`src/rtl/mem_arbiter.sv`:
```
// Two-port (I-cache / D-cache) arbiter in front of one shared block memory; grant costs >= 3 cycles.
// Requesters stall on x_BUSYWAIT until DONE_x; fixed D priority, or round-robin with MEM_ARBITER_ROUND_ROBIN_EN.
module mem_arbiter #(
    parameter int ADDR_W  = 28,
    parameter int BLOCK_W = 128
) (
    input  logic               CLK,
    input  logic               RESET,
    input  logic               I_READ,
    input  logic [ADDR_W-1:0]  I_ADDRESS,
    output logic [BLOCK_W-1:0] I_READDATA,
    output logic               I_BUSYWAIT,
    input  logic               D_READ,
    input  logic               D_WRITE,
    input  logic [ADDR_W-1:0]  D_ADDRESS,
    input  logic [BLOCK_W-1:0] D_WRITEDATA,
    output logic [BLOCK_W-1:0] D_READDATA,
    output logic               D_BUSYWAIT,
    output logic               MEM_READ,
    output logic               MEM_WRITE,
    output logic [ADDR_W-1:0]  MEM_ADDRESS,
    output logic [BLOCK_W-1:0] MEM_WRITEDATA,
    input  logic [BLOCK_W-1:0] MEM_READDATA,
    input  logic               MEM_BUSYWAIT
);

    typedef enum logic [2:0] {IDLE, GRANT_I, GRANT_D, DONE_I, DONE_D} state_t;

    state_t state, state_nxt;
    logic   first_cyc;
    logic   i_pend, d_pend, pick_d, complete;

    assign i_pend = I_READ;
    assign d_pend = D_READ | D_WRITE;

`ifdef MEM_ARBITER_ROUND_ROBIN_EN
    logic last_d;

    assign pick_d = d_pend && (!i_pend || !last_d);

    always_ff @(posedge CLK or negedge RESET) begin
        if (!RESET)
            last_d <= 1'b0;
        else if (state == IDLE && (i_pend || d_pend))
            last_d <= pick_d;
    end
`else
    assign pick_d = d_pend;
`endif

    // Memory busywait during the first grant cycle is stale (memory has not seen the request yet).
    assign complete = (state == GRANT_I || state == GRANT_D) && !first_cyc && !MEM_BUSYWAIT;

    always_ff @(posedge CLK or negedge RESET) begin
        if (!RESET)
            state <= IDLE;
        else
            state <= state_nxt;
    end

    always_comb begin
        state_nxt = state;
        case (state)
            IDLE: begin
                if (pick_d)
                    state_nxt = GRANT_D;
                else if (i_pend)
                    state_nxt = GRANT_I;
            end
            GRANT_I: if (complete) state_nxt = DONE_I;
            GRANT_D: if (complete) state_nxt = DONE_D;
            DONE_I:  state_nxt = IDLE;
            DONE_D:  state_nxt = IDLE;
            default: state_nxt = IDLE;
        endcase
    end

    always_comb begin
        I_BUSYWAIT = i_pend && (state != DONE_I);
        D_BUSYWAIT = d_pend && (state != DONE_D);
    end

    always_ff @(posedge CLK or negedge RESET) begin
        if (!RESET) begin
            first_cyc     <= 1'b0;
            MEM_READ      <= 1'b0;
            MEM_WRITE     <= 1'b0;
            MEM_ADDRESS   <= '0;
            MEM_WRITEDATA <= '0;
            I_READDATA    <= '0;
            D_READDATA    <= '0;
        end else begin
            first_cyc <= 1'b0;
            case (state)
                IDLE: begin
                    if (state_nxt == GRANT_D) begin
                        first_cyc     <= 1'b1;
                        MEM_ADDRESS   <= D_ADDRESS;
                        MEM_WRITEDATA <= D_WRITEDATA;
                        MEM_WRITE     <= D_WRITE;
                        MEM_READ      <= !D_WRITE;
                    end else if (state_nxt == GRANT_I) begin
                        first_cyc   <= 1'b1;
                        MEM_ADDRESS <= I_ADDRESS;
                        MEM_WRITE   <= 1'b0;
                        MEM_READ    <= 1'b1;
                    end
                end
                GRANT_I: begin
                    if (complete) begin
                        MEM_READ   <= 1'b0;
                        MEM_WRITE  <= 1'b0;
                        I_READDATA <= MEM_READDATA;
                    end
                end
                GRANT_D: begin
                    if (complete) begin
                        MEM_READ  <= 1'b0;
                        MEM_WRITE <= 1'b0;
                        if (MEM_READ)
                            D_READDATA <= MEM_READDATA;
                    end
                end
                default: begin
                    MEM_READ  <= 1'b0;
                    MEM_WRITE <= 1'b0;
                end
            endcase
        end
    end

endmodule

```
`config.mk`:
```
export PLATFORM = asap7
export DESIGN_NAME = mem_arbiter
export DESIGN_NICKNAME = d
export VERILOG_FILES = /design/src/rtl/mem_arbiter.sv
export SDC_FILE = /design/constraint.sdc
export NUM_CORES = 1
export LEC_CHECK = 0
export ABC_AREA = 1
export BUFFER_PORTS_ARGS = -buffer_cell BUFx2_ASAP7_75t_R
export CORE_MARGIN = 1
export CORE_UTILIZATION = 40
export CORNER = WC
export CTS_BUF_LIST = BUFx8_ASAP7_75t_R
export CTS_CLUSTER_SIZE = 25
export DETAILED_ROUTE_END_ITERATION = 6
export GPL_TIMING_DRIVEN = 0
export PLACE_DENSITY = 0.69
export SETUP_SLACK_MARGIN = 10.0
export SYNTH_ARGS = -nofsm -noshare
export SYNTH_HDL_FRONTEND = slang
export SYNTH_SLANG_ARGS = --single-unit
```
`constraint.sdc`:
```
# times in ps, capacitances in fF
create_clock -name CLK -period 420 [get_ports CLK]
set_input_delay 126 -clock CLK [delete_from_list [all_inputs] [get_ports CLK]]
set_output_delay 126 -clock CLK [all_outputs]
set_load 5 [all_outputs]
```
==> flow_summary_export.csv, run 1 <==
group,metric,value,unit
status,status,"finished with violations",
status,violations,"setup timing",
power_and_ir_drop,ir_drop,6.81,mV
detailed_routing,routed_wl,8530,um
clocking,cts_buffers,52,
sta,setup_slack,-67.0,ps
logic_synthesis,ys_warn_count,1,
global_route,grt_max_degree,71,
cells_and_area,multi_input_area,90.3,um2
hold_path,min_path_type,"input port to register",
floorplan,core,663,um2
critical_path,start_kind,"register",
critical_path,critPathKind,"register to register",
logic_synthesis,synth.distinct_cells,20,
sta,finalHoldViolations,0,
placed_design,place.detailed.hpwl,6550,um
cells_and_area,antenna_cells,0,
clocking,clk_pin_slew,22,ps
clocking,root_buffer,"BUFx8",
power_and_ir_drop,power.total,0.00612,W
clocking,cts_buffer_depth,3,
detailed_routing,drtAntennaViolNets,0,
sta,rsz0062_at_grt,"true",
detailed_routing,via_per_inst,6.46,
detailed_routing,drt_iter0_drc,516,
cells_and_area,post-route-util,59.5,%
logic_synthesis,syn-cell-area,269,um2
sta,fin_crit,487,ps
floorplan,num_rows,95,
detailed_routing,wl_per_cell,2.48,um
cells_and_area,syn_to_final_growth,46.7,%
clocking,htreeDepth,2,
run,maxCapViolations,0,
clocking,clkLatencyLatePin,127,ps
clocking,clock_sinks,418,
detailed_routing,drc,0,
sta,setup-violations-final,535,
sta,worst_pin_slew,157,ps
cells_and_area,drive_gt1_share,35.9,%
critical_path,crit_arrival,602,ps
placed_design,placed_area,360,um2
sta,fmax,2050,MHz
floorplan,start_util,40.5,%
global_route,grt.total_usage,12.4,%
global_route,overflow,0,
cells_and_area,fin_nets,3489,
logic_synthesis,ys_seq_area_share,58.9,%
clocking,cts_tree,"built",
sta,finalSetupTns,-8630,ps
cells_and_area,layout.area.seq,158,um2
power_and_ir_drop,leakagePower,4180,nW
logic_synthesis,synth_area_per_cell,0.144,um2
sta,maxSlewHeadroom,50.9,%
floorplan,io_pins,734,
cells_and_area,fillCellCount,3373,
cells_and_area,final_area,395,um2
floorplan,die_w,27.9,um
sta,clock_skew,11.3,ps
critical_path,crit_path_max_fanout,5,
detailed_routing,vias,22300,
critical_path,crit_required,535,ps
logic_synthesis,ys_seq_elements,418,
floorplan,dieArea,780,um2
logic_synthesis,syn_inst,1873,
sta,fin_crit_sh,116,%
cells_and_area,final_common_cell,"BUFx2",
cells_and_area,layout_common_cells,"766 x BUFx2, 440 x INVx1, 418 x DFFASRHQNx1, 418 x TIEHIx1, 413 x AO21x1",
placed_design,gp_congestion,0.626,
detailed_routing,dr.pass1.iters,4,
global_route,grt_pass1_wl,12200,um
sta,slew_violations,0,
critical_path,end_kind,"register",
placed_design,io_buffer_count,733,
power_and_ir_drop,power_density,15500,mW/mm2
global_route,grt_pass1_vias,20600,
floorplan,die_h,27.9,um
state kept, by name, summed over array words and instances (netlist names):
name and flops:
first_cyc 1, D_READDATA 128, MEM_READ 1, MEM_WRITE 1, MEM_WRITEDATA 128, MEM_ADDRESS 28, I_READDATA 128, state 3
power breakdown:
part	leakage [nW]	internal (W)	switching (W)
clock network	218	0.000400	0.000327
registers	957	0.00155	0.000294
logic	3000	0.00156	0.00199
critical path, stage by stage (launching register included):
cell	delay, ps
DFFASRHQNx1	92
BUFx6f	36
BUFx3	30
BUFx12f	26
NAND2x2	19
NOR2x2	27
NAND2x2	29
OAI21x1	33
NAND2x2	28
NAND2x2	23
BUFx3	32
BUFx6f	28
BUFx12f	29
NAND2x1	20
OAI21x1	19
routing by layer:
layer	global-route usage, %	vias up	wire length (um)
M3	23.3	1885	3840
M7	0	-	0
M6	0	0	0
M4	6.55	545	1190
M2	26.2	11900	2830
M5	5.84	0	683
M1	-	7898	-
final cells by class:
class / count / share of cell area (%)
flip-flops and latches: 418 / 40.2
clock buffers: 62 / 2.75
clock inverters: 27 / 0.340
well taps: 238 / 1.76
plain buffers: 114 / 4.89
tie cells: 418 / 4.63
repair buffers: 827 / 17.9
multi-input cells: 916 / 22.9
inverters: 424 / 4.72
path summary, 6_finish.rpt:
path / start / endpoint / slack, ps / cells after the start
max: state[2]$_DFF_PN0_ / MEM_ADDRESS[17]$_DFFE_PN0P_ / -67 / 14
max in group asynchronous: RESET / MEM_WRITEDATA[48]$_DFFE_PN0P_ / 139 / 4
min in group asynchronous: RESET / I_READDATA[4]$_DFFE_PN0P_ / 28 / 2
max reg2reg: state[2]$_DFF_PN0_ / MEM_ADDRESS[17]$_DFFE_PN0P_ / -67 / 14
min reg2reg: MEM_WRITE$_DFFE_PN0P_ / MEM_WRITE$_DFFE_PN0P_ / 100 / 2
min: D_WRITEDATA[42] / MEM_WRITEDATA[42]$_DFFE_PN0P_ / 27 / 2
synthesized netlist by cell type (all sizes together):
| master | number | area [um2] |
|---|---|---|
| DFFASRHQN | 418 | 158 |
| NAND2 | 39 | 3.65 |
| AOI21 | 3 | 0.350 |
| OR3 | 1 | 0.0875 |
| INV | 424 | 18.6 |
| NOR2 | 264 | 23.3 |
| AND3 | 129 | 11.3 |
| BUF | 114 | 9.10 |
| TIEHI | 1 | 0.0437 |
| NAND3 | 5 | 0.933 |
| AND2 | 4 | 0.350 |
| AO21 | 413 | 36.1 |
| OAI21 | 58 | 6.77 |
what timing repair did:
action	CTS	global route
hold endpoints to repair	2	0
cloned	0	32
setup buffers	16	40
setup endpoints to repair	812	824
pin swaps	4	70
resized for setup	42	290
hold buffers	1	0
metrics by stage:
stage                     cells  setup slack, ps  hold WS, ps
after global routing       3444            -82.7         18.4
after floorplan            2290            -36.8         97.8
after CTS                  3373            -72.0         22.9
after detailed placement   3267            -87.9          101
final                      3444            -67.0         27.1
after global placement     3261            -1067          101
kinds of logic after synthesis:
kind of cell / Yosys count / synth area share, %
buf+inv: 538 / 10.3
flops: 418 / 58.9
compound gates: 474 / 16.1
simple gates: 442 / 14.7
other cells: 1 / 0.0163
No activity file was read; power rests on OpenSTA's default activity.
==> inputs of run 2 (changes only) <==
- PLACE_DENSITY: 0.69 -> 0.67
==> flow_summary_export.csv, run 2 (same netlist as run 1, synthesis figures left out) <==
group,metric,value,unit
sta,finalHoldViolations,0,
clocking,htreeDepth,2,
sta,fin_crit,485,ps
detailed_routing,drt_iter0_drc,373,
critical_path,path_common_cell,"BUFx6f",
detailed_routing,routed_wl,8780,um
clocking,cts_buffers,53,
critical_path,critPathKind,"register to primary output",
cells_and_area,multi_input_area,90.1,um2
global_route,grt_pass1_vias,20600,
cells_and_area,drive_gt1_share,38.5,%
detailed_routing,via_per_inst,6.39,
placed_design,placed_area,361,um2
status,status,"finished with violations",
sta,setup-violations-final,433,
floorplan,dieArea,780,um2
critical_path,crit_arrival,359,ps
detailed_routing,m3_length,3920,um
detailed_routing,wl_per_cell,2.46,um
critical_path,path_cells,"BUFx6f, OR3x1, AND2x2, BUFx6f",
placed_design,gp_congestion,0.619,
detailed_routing,m2Wirelength,2870,um
cells_and_area,syn_to_final_growth,52.5,%
sta,setup_slack,-64.5,ps
cells_and_area,final_area,410,um2
global_route,overflow,0,
floorplan,io_pins,734,
critical_path,crit_required,294,ps
floorplan,die_h,27.9,um
floorplan,num_rows,95,
cells_and_area,layout_common_cells,"746 x BUFx2, 431 x INVx1, 418 x DFFASRHQNx1, 418 x TIEHIx1, 413 x AO21x1",
status,violations,"setup timing",
power_and_ir_drop,power.total,0.00627,W
detailed_routing,dr.pass1.iters,4,
sta,worst_pin_slew,140,ps
global_route,grt_max_degree,73,
critical_path,crit_family,"flip-flops",
critical_path,path_buf_inv,2,
sta,maxSlewHeadroom,56.2,%
cells_and_area,final_common_cell,"BUFx2",
clocking,root_buffer,"BUFx8",
cells_and_area,fin_nets,3609,
floorplan,core,663,um2
sta,fin_crit_sh,115,%
critical_path,start_kind,"register",
sta,slew_violations,0,
critical_path,max_stage_delay,94,ps
detailed_routing,drc,0,
power_and_ir_drop,power_density,15300,mW/mm2
hold_path,min_path_type,"input port to asynchronous set/reset pin",
cells_and_area,antenna_cells,0,
cells_and_area,layout.area.seq,158,um2
placed_design,io_buffer_count,733,
global_route,grt_pass1_wl,12500,um
detailed_routing,drtAntennaViolNets,0,
sta,clock_skew,10.9,ps
cells_and_area,reg_top3,"D_READDATA: 128 flops, I_READDATA: 128 flops, MEM_WRITEDATA: 128 flops",
sta,fmax,2060,MHz
detailed_routing,vias,22800,
clocking,cts_buffer_depth,3,
critical_path,critPathSlowestCell,"DFFASRHQNx1",
clocking,cts_tree,"built",
sta,rsz0062_at_grt,"true",
cells_and_area,fillCellCount,3392,
detailed_routing,m4_wirelength,1330,um
power_and_ir_drop,ir_drop,5.65,mV
clocking,clk_pin_slew,22,ps
placed_design,place.detailed.hpwl,6640,um
power_and_ir_drop,leakagePower,4680,nW
global_route,grt.total_usage,12.8,%
clocking,clkLatencyLatePin,127,ps
critical_path,crit_path_max_fanout,4,
critical_path,end_kind,"primary output",
floorplan,die_w,27.9,um
clocking,clock_sinks,418,
run,maxCapViolations,0,
floorplan,start_util,40.5,%
run 2: repair_timing:
action,in CTS,in global routing
endpoints found under the hold margin,24,0
gates resized for setup,162,335
setup endpoints to repair,812,825
pin swaps,1,49
setup buffers,24,147
hold buffers,1,0
cloned,15,23
run 2: area by class of cell:
type	instances	share of cell area (%)
buffer	111	4.56
clock buffer	68	2.90
clock inverter	28	0.434
inverter	424	4.55
multi-input combinational	916	22.0
sequential	418	38.6
tap	238	1.69
tie	418	4.46
timing repair buffer	949	20.8
run 2: through the flow:
step	hold WS (ps)	util (%)	setup TNS (ps)	worst slack, ps	cells
floorplan	97.8	-	-1790	-36.8	2290
global placement	102	53.9	-453917	-1098	3261
detailed placement	102	54.4	-22418	-92.3	3268
CTS	20.2	58.0	-9568	-75.0	3403
global route	16.2	61.8	-19481	-82.1	3570
finish	25.9	61.8	-10701	-64.5	3570
run 2: worst paths after layout:
kind | slack [ps] | start | to | depth (start not counted)
setup / recovery | -65 | state[2]$_DFF_PN0_ | D_BUSYWAIT | 4
hold / removal | 26 | RESET | D_READDATA[119]$_DFFE_PN0P_ | 2
setup reg to reg | -56 | state[2]$_DFF_PN0_ | MEM_ADDRESS[20]$_DFFE_PN0P_ | 12
hold reg to reg | 101 | I_READDATA[71]$_DFFE_PN0P_ | I_READDATA[71]$_DFFE_PN0P_ | 2
max in group asynchronous | 36 | RESET | MEM_WRITEDATA[31]$_DFFE_PN0P_ | 6
min in group CLK | 29 | D_WRITEDATA[29] | MEM_WRITEDATA[29]$_DFFE_PN0P_ | 2
run 2: power by group:
group | internal, W | switching [W] | total, W | leakage (nW)
clock | 0.000439 | 0.000336 | 0.000776 | 242
sequential | 0.00154 | 0.000235 | 0.00178 | 957
combinational | 0.00164 | 0.00207 | 0.00371 | 3480
run 2: per-layer routing:
| metal | vias up | part of all wire (%) | GRT usage (%) |
|---|---|---|---|
| M3 | 1956 | 45 | 23.7 |
| M7 | - | 0 | 0 |
| M2 | 12200 | 33 | 26.8 |
| M4 | 493 | 15 | 7.52 |
| M1 | 8144 | - | - |
| M6 | 4 | 0.18 | 0.220 |
| M5 | 14 | 7.3 | 5.71 |
==> inputs of run 3 (changes only) <==
- ABC_AREA: 1 -> default
- SETUP_SLACK_MARGIN: 10.0 -> 20.0
==> flow_summary_export.csv, run 3 <==
group,metric,value,unit
clocking,htreeDepth,2,
critical_path,crit_required,294,ps
status,status,"finished with violations",
cells_and_area,drive_gt1_share,40.9,%
detailed_routing,dr.pass1.iters,4,
logic_synthesis,synth.distinct_cells,26,
detailed_routing,wl_per_cell,2.53,um
clocking,cts_buffers,53,
critical_path,max_stage_delay,111,ps
clocking,clock_sinks,418,
cells_and_area,layout_common_cells,"782 x BUFx2, 441 x INVx1, 418 x DFFASRHQNx1, 418 x TIEHIx1, 255 x AO21x1",
detailed_routing,drtAntennaViolNets,0,
floorplan,dieArea,804,um2
cells_and_area,reg_top3,"D_READDATA: 128 flops, I_READDATA: 128 flops, MEM_WRITEDATA: 128 flops",
sta,worst_pin_slew,145,ps
global_route,overflow,0,
critical_path,path_cells,"OR3x1, AND2x4, BUFx6f",
placed_design,io_buffer_count,733,
sta,rsz0062_at_grt,"true",
critical_path,crit_cells,3,
run,maxCapViolations,0,
detailed_routing,m4_wirelength,1510,um
detailed_routing,via_per_inst,6.58,
logic_synthesis,synthXorXnorAreaFrac,0.0577,%
critical_path,start_kind,"register",
sta,fin_crit,483,ps
clocking,clk_pin_slew,22,ps
logic_synthesis,synth_area_per_cell,0.148,um2
detailed_routing,drt_iter0_drc,400,
cells_and_area,fin_cells,3381,
logic_synthesis,yosysTopAreaCell,"DFFASRHQNx1",
critical_path,crit_start,"state[2]$_DFF_PN0_",
sta,maxSlewHeadroom,54.6,%
floorplan,start_util,40.3,%
clocking,cts_buffer_depth,3,
sta,finalHoldViolations,0,
detailed_routing,routed_wl,8560,um
logic_synthesis,ys_top_cells_by_count,"422 x INVx1, 418 x DFFASRHQNx1, 255 x AO21x1",
critical_path,worst_r2r_path_depth,7,
placed_design,place.detailed.hpwl,6740,um
global_route,grt.total_usage,12.5,%
placed_design,gp_congestion,0.600,
placed_design,dp_cells,3282,
sta,setup-violations-final,418,
cells_and_area,final_area,375,um2
critical_path,critPathKind,"register to primary output",
global_route,grt_max_degree,74,
floorplan,io_pins,734,
floorplan,die_w,28.4,um
power_and_ir_drop,power.total,0.00575,W
logic_synthesis,synth.top_cell.area_share,57.0,%
critical_path,crit_arrival,357,ps
sta,fmax,2070,MHz
logic_synthesis,ys_seq_elements,418,
cells_and_area,syn_to_final_growth,34.9,%
power_and_ir_drop,leakagePower,3660,nW
sta,fin_crit_sh,115,%
logic_synthesis,syn_inst,1882,
detailed_routing,drc,0,
logic_synthesis,synth_comb_area_leader,"compound AO/OA/AOI/OAI gates",
critical_path,path_buf_inv,1,
cells_and_area,antenna_cells,0,
clocking,root_buffer,"BUFx8",
sta,clock_skew,9.33,ps
detailed_routing,top_layer_used,"M6",
detailed_routing,m3_length,3710,um
placed_design,pre_cts_ws,-68.7,ps
logic_synthesis,synth_simple_gate_area_share,14.5,%
hold_path,min_path_type,"input port to asynchronous set/reset pin",
floorplan,die_h,28.4,um
logic_synthesis,synthAdderAreaFrac,0,%
logic_synthesis,syn-cell-area,278,um2
critical_path,crit_path_max_fanout,4,
sta,setup_slack,-62.7,ps
logic_synthesis,ys_warn_count,1,
status,violations,"setup timing",
clocking,cts_tree,"built",
detailed_routing,m2Wirelength,2860,um
logic_synthesis,synth_most_common_cell,"INVx1",
cells_and_area,fin_nets,3418,
floorplan,core,689,um2
global_route,grt_pass1_vias,21000,
global_route,grt_pass1_wl,12400,um
logic_synthesis,synthArstFlopShare,100,%
critical_path,end_kind,"primary output",
detailed_routing,vias,22200,
power_and_ir_drop,ir_drop,6.40,mV
power_and_ir_drop,power_density,15300,mW/mm2
logic_synthesis,synth_compound_area_share,16.4,%
sta,slew_violations,0,
sta,whs,28.9,ps
critical_path,critPathSlowestCell,"DFFASRHQNx1",
logic_synthesis,yosys-top-cells-area,"DFFASRHQNx1 57%, AO21x1 8.0%, INVx1 6.6%, OA21x2 5.9%, AND3x1 5.0%",
logic_synthesis,ys_seq_area_share,57.0,%
critical_path,crit_family,"flip-flops",
cells_and_area,final_common_cell,"BUFx2",
logic_synthesis,synth_ff_type,"DFFASRHQNx1",
floorplan,num_rows,97,
clocking,clkLatencyLatePin,127,ps
critical_path,rr_startpoint,"state[2]$_DFF_PN0_",
placed_design,placed_area,361,um2
## run 3: worst paths after layout
path	end	slack, ps
max in group asynchronous	MEM_ADDRESS[27]$_DFFE_PN0P_	122
min in group CLK	I_READDATA[91]$_DFFE_PN0P_	31
worst max register to register	D_READDATA[18]$_DFFE_PN0P_	-51
worst max-delay path	D_BUSYWAIT	-63
worst min register to register	MEM_WRITEDATA[82]$_DFFE_PN0P_	103
worst min-delay path	I_READDATA[44]$_DFFE_PN0P_	29
## run 3: final cells by class
class	instances	area, um2
clock inverter	27	1.33
fill	3678	314
tap	243	7.09
buffer	132	16.4
inverter	423	18.5
timing repair buffer	746	57.1
sequential	418	158
clock buffer	66	11.5
multi-input combinational	908	86.2
tie	418	18.3
## run 3: where the power goes
group          internal, W  switching, W  leakage, nW
sequential         0.00162      0.000146         1000
clock             0.000424      0.000331          231
combinational      0.00131       0.00192         2430
## run 3: routing by layer
layer | vias to the layer above | GRT usage (%)
M1 | 7918 | -
M4 | 410 | 8.51
M3 | 1982 | 22.8
M2 | 11900 | 26.8
M7 | - | 0
M5 | 6 | 3.99
M6 | 0 | 0
## run 3: cell families (layout without fill, tap and decap cells)
family	count (synthesis)	in the layout
and+or+nand+nor	458	458
DFF	418	418
buffers and inverters	555	1394
AOI/OAI and AO/OA	449	449
other	1	418
xor gates and xnor gates	1	1
## run 3: timing repair
action	4_1_cts	5_1_grt
endpoints found under the setup margin	815	832
setup buffers	5	0
hold endpoints to repair	2	0
hold buffers	1	0
pin swaps	2	1
resized for setup	36	8
## run 3: worst reg2reg max path, stage delays in order (launching register included)
cell,delay (ps)
DFFASRHQNx1,105
BUFx2,53
NAND2x2,18
OR4x2,91
NOR2x2,23
BUFx5,53
BUFx4f,53
OA21x2,40
## run 3: stage by stage
stage / TNS, ps / util [%]
after detailed placement: -11253 / 52.4
after global routing: -22308 / 54.4
final: -13897 / 54.4
after global placement: -436878 / 51.9
after CTS: -12982 / 54.4
after floorplan: 0 / -
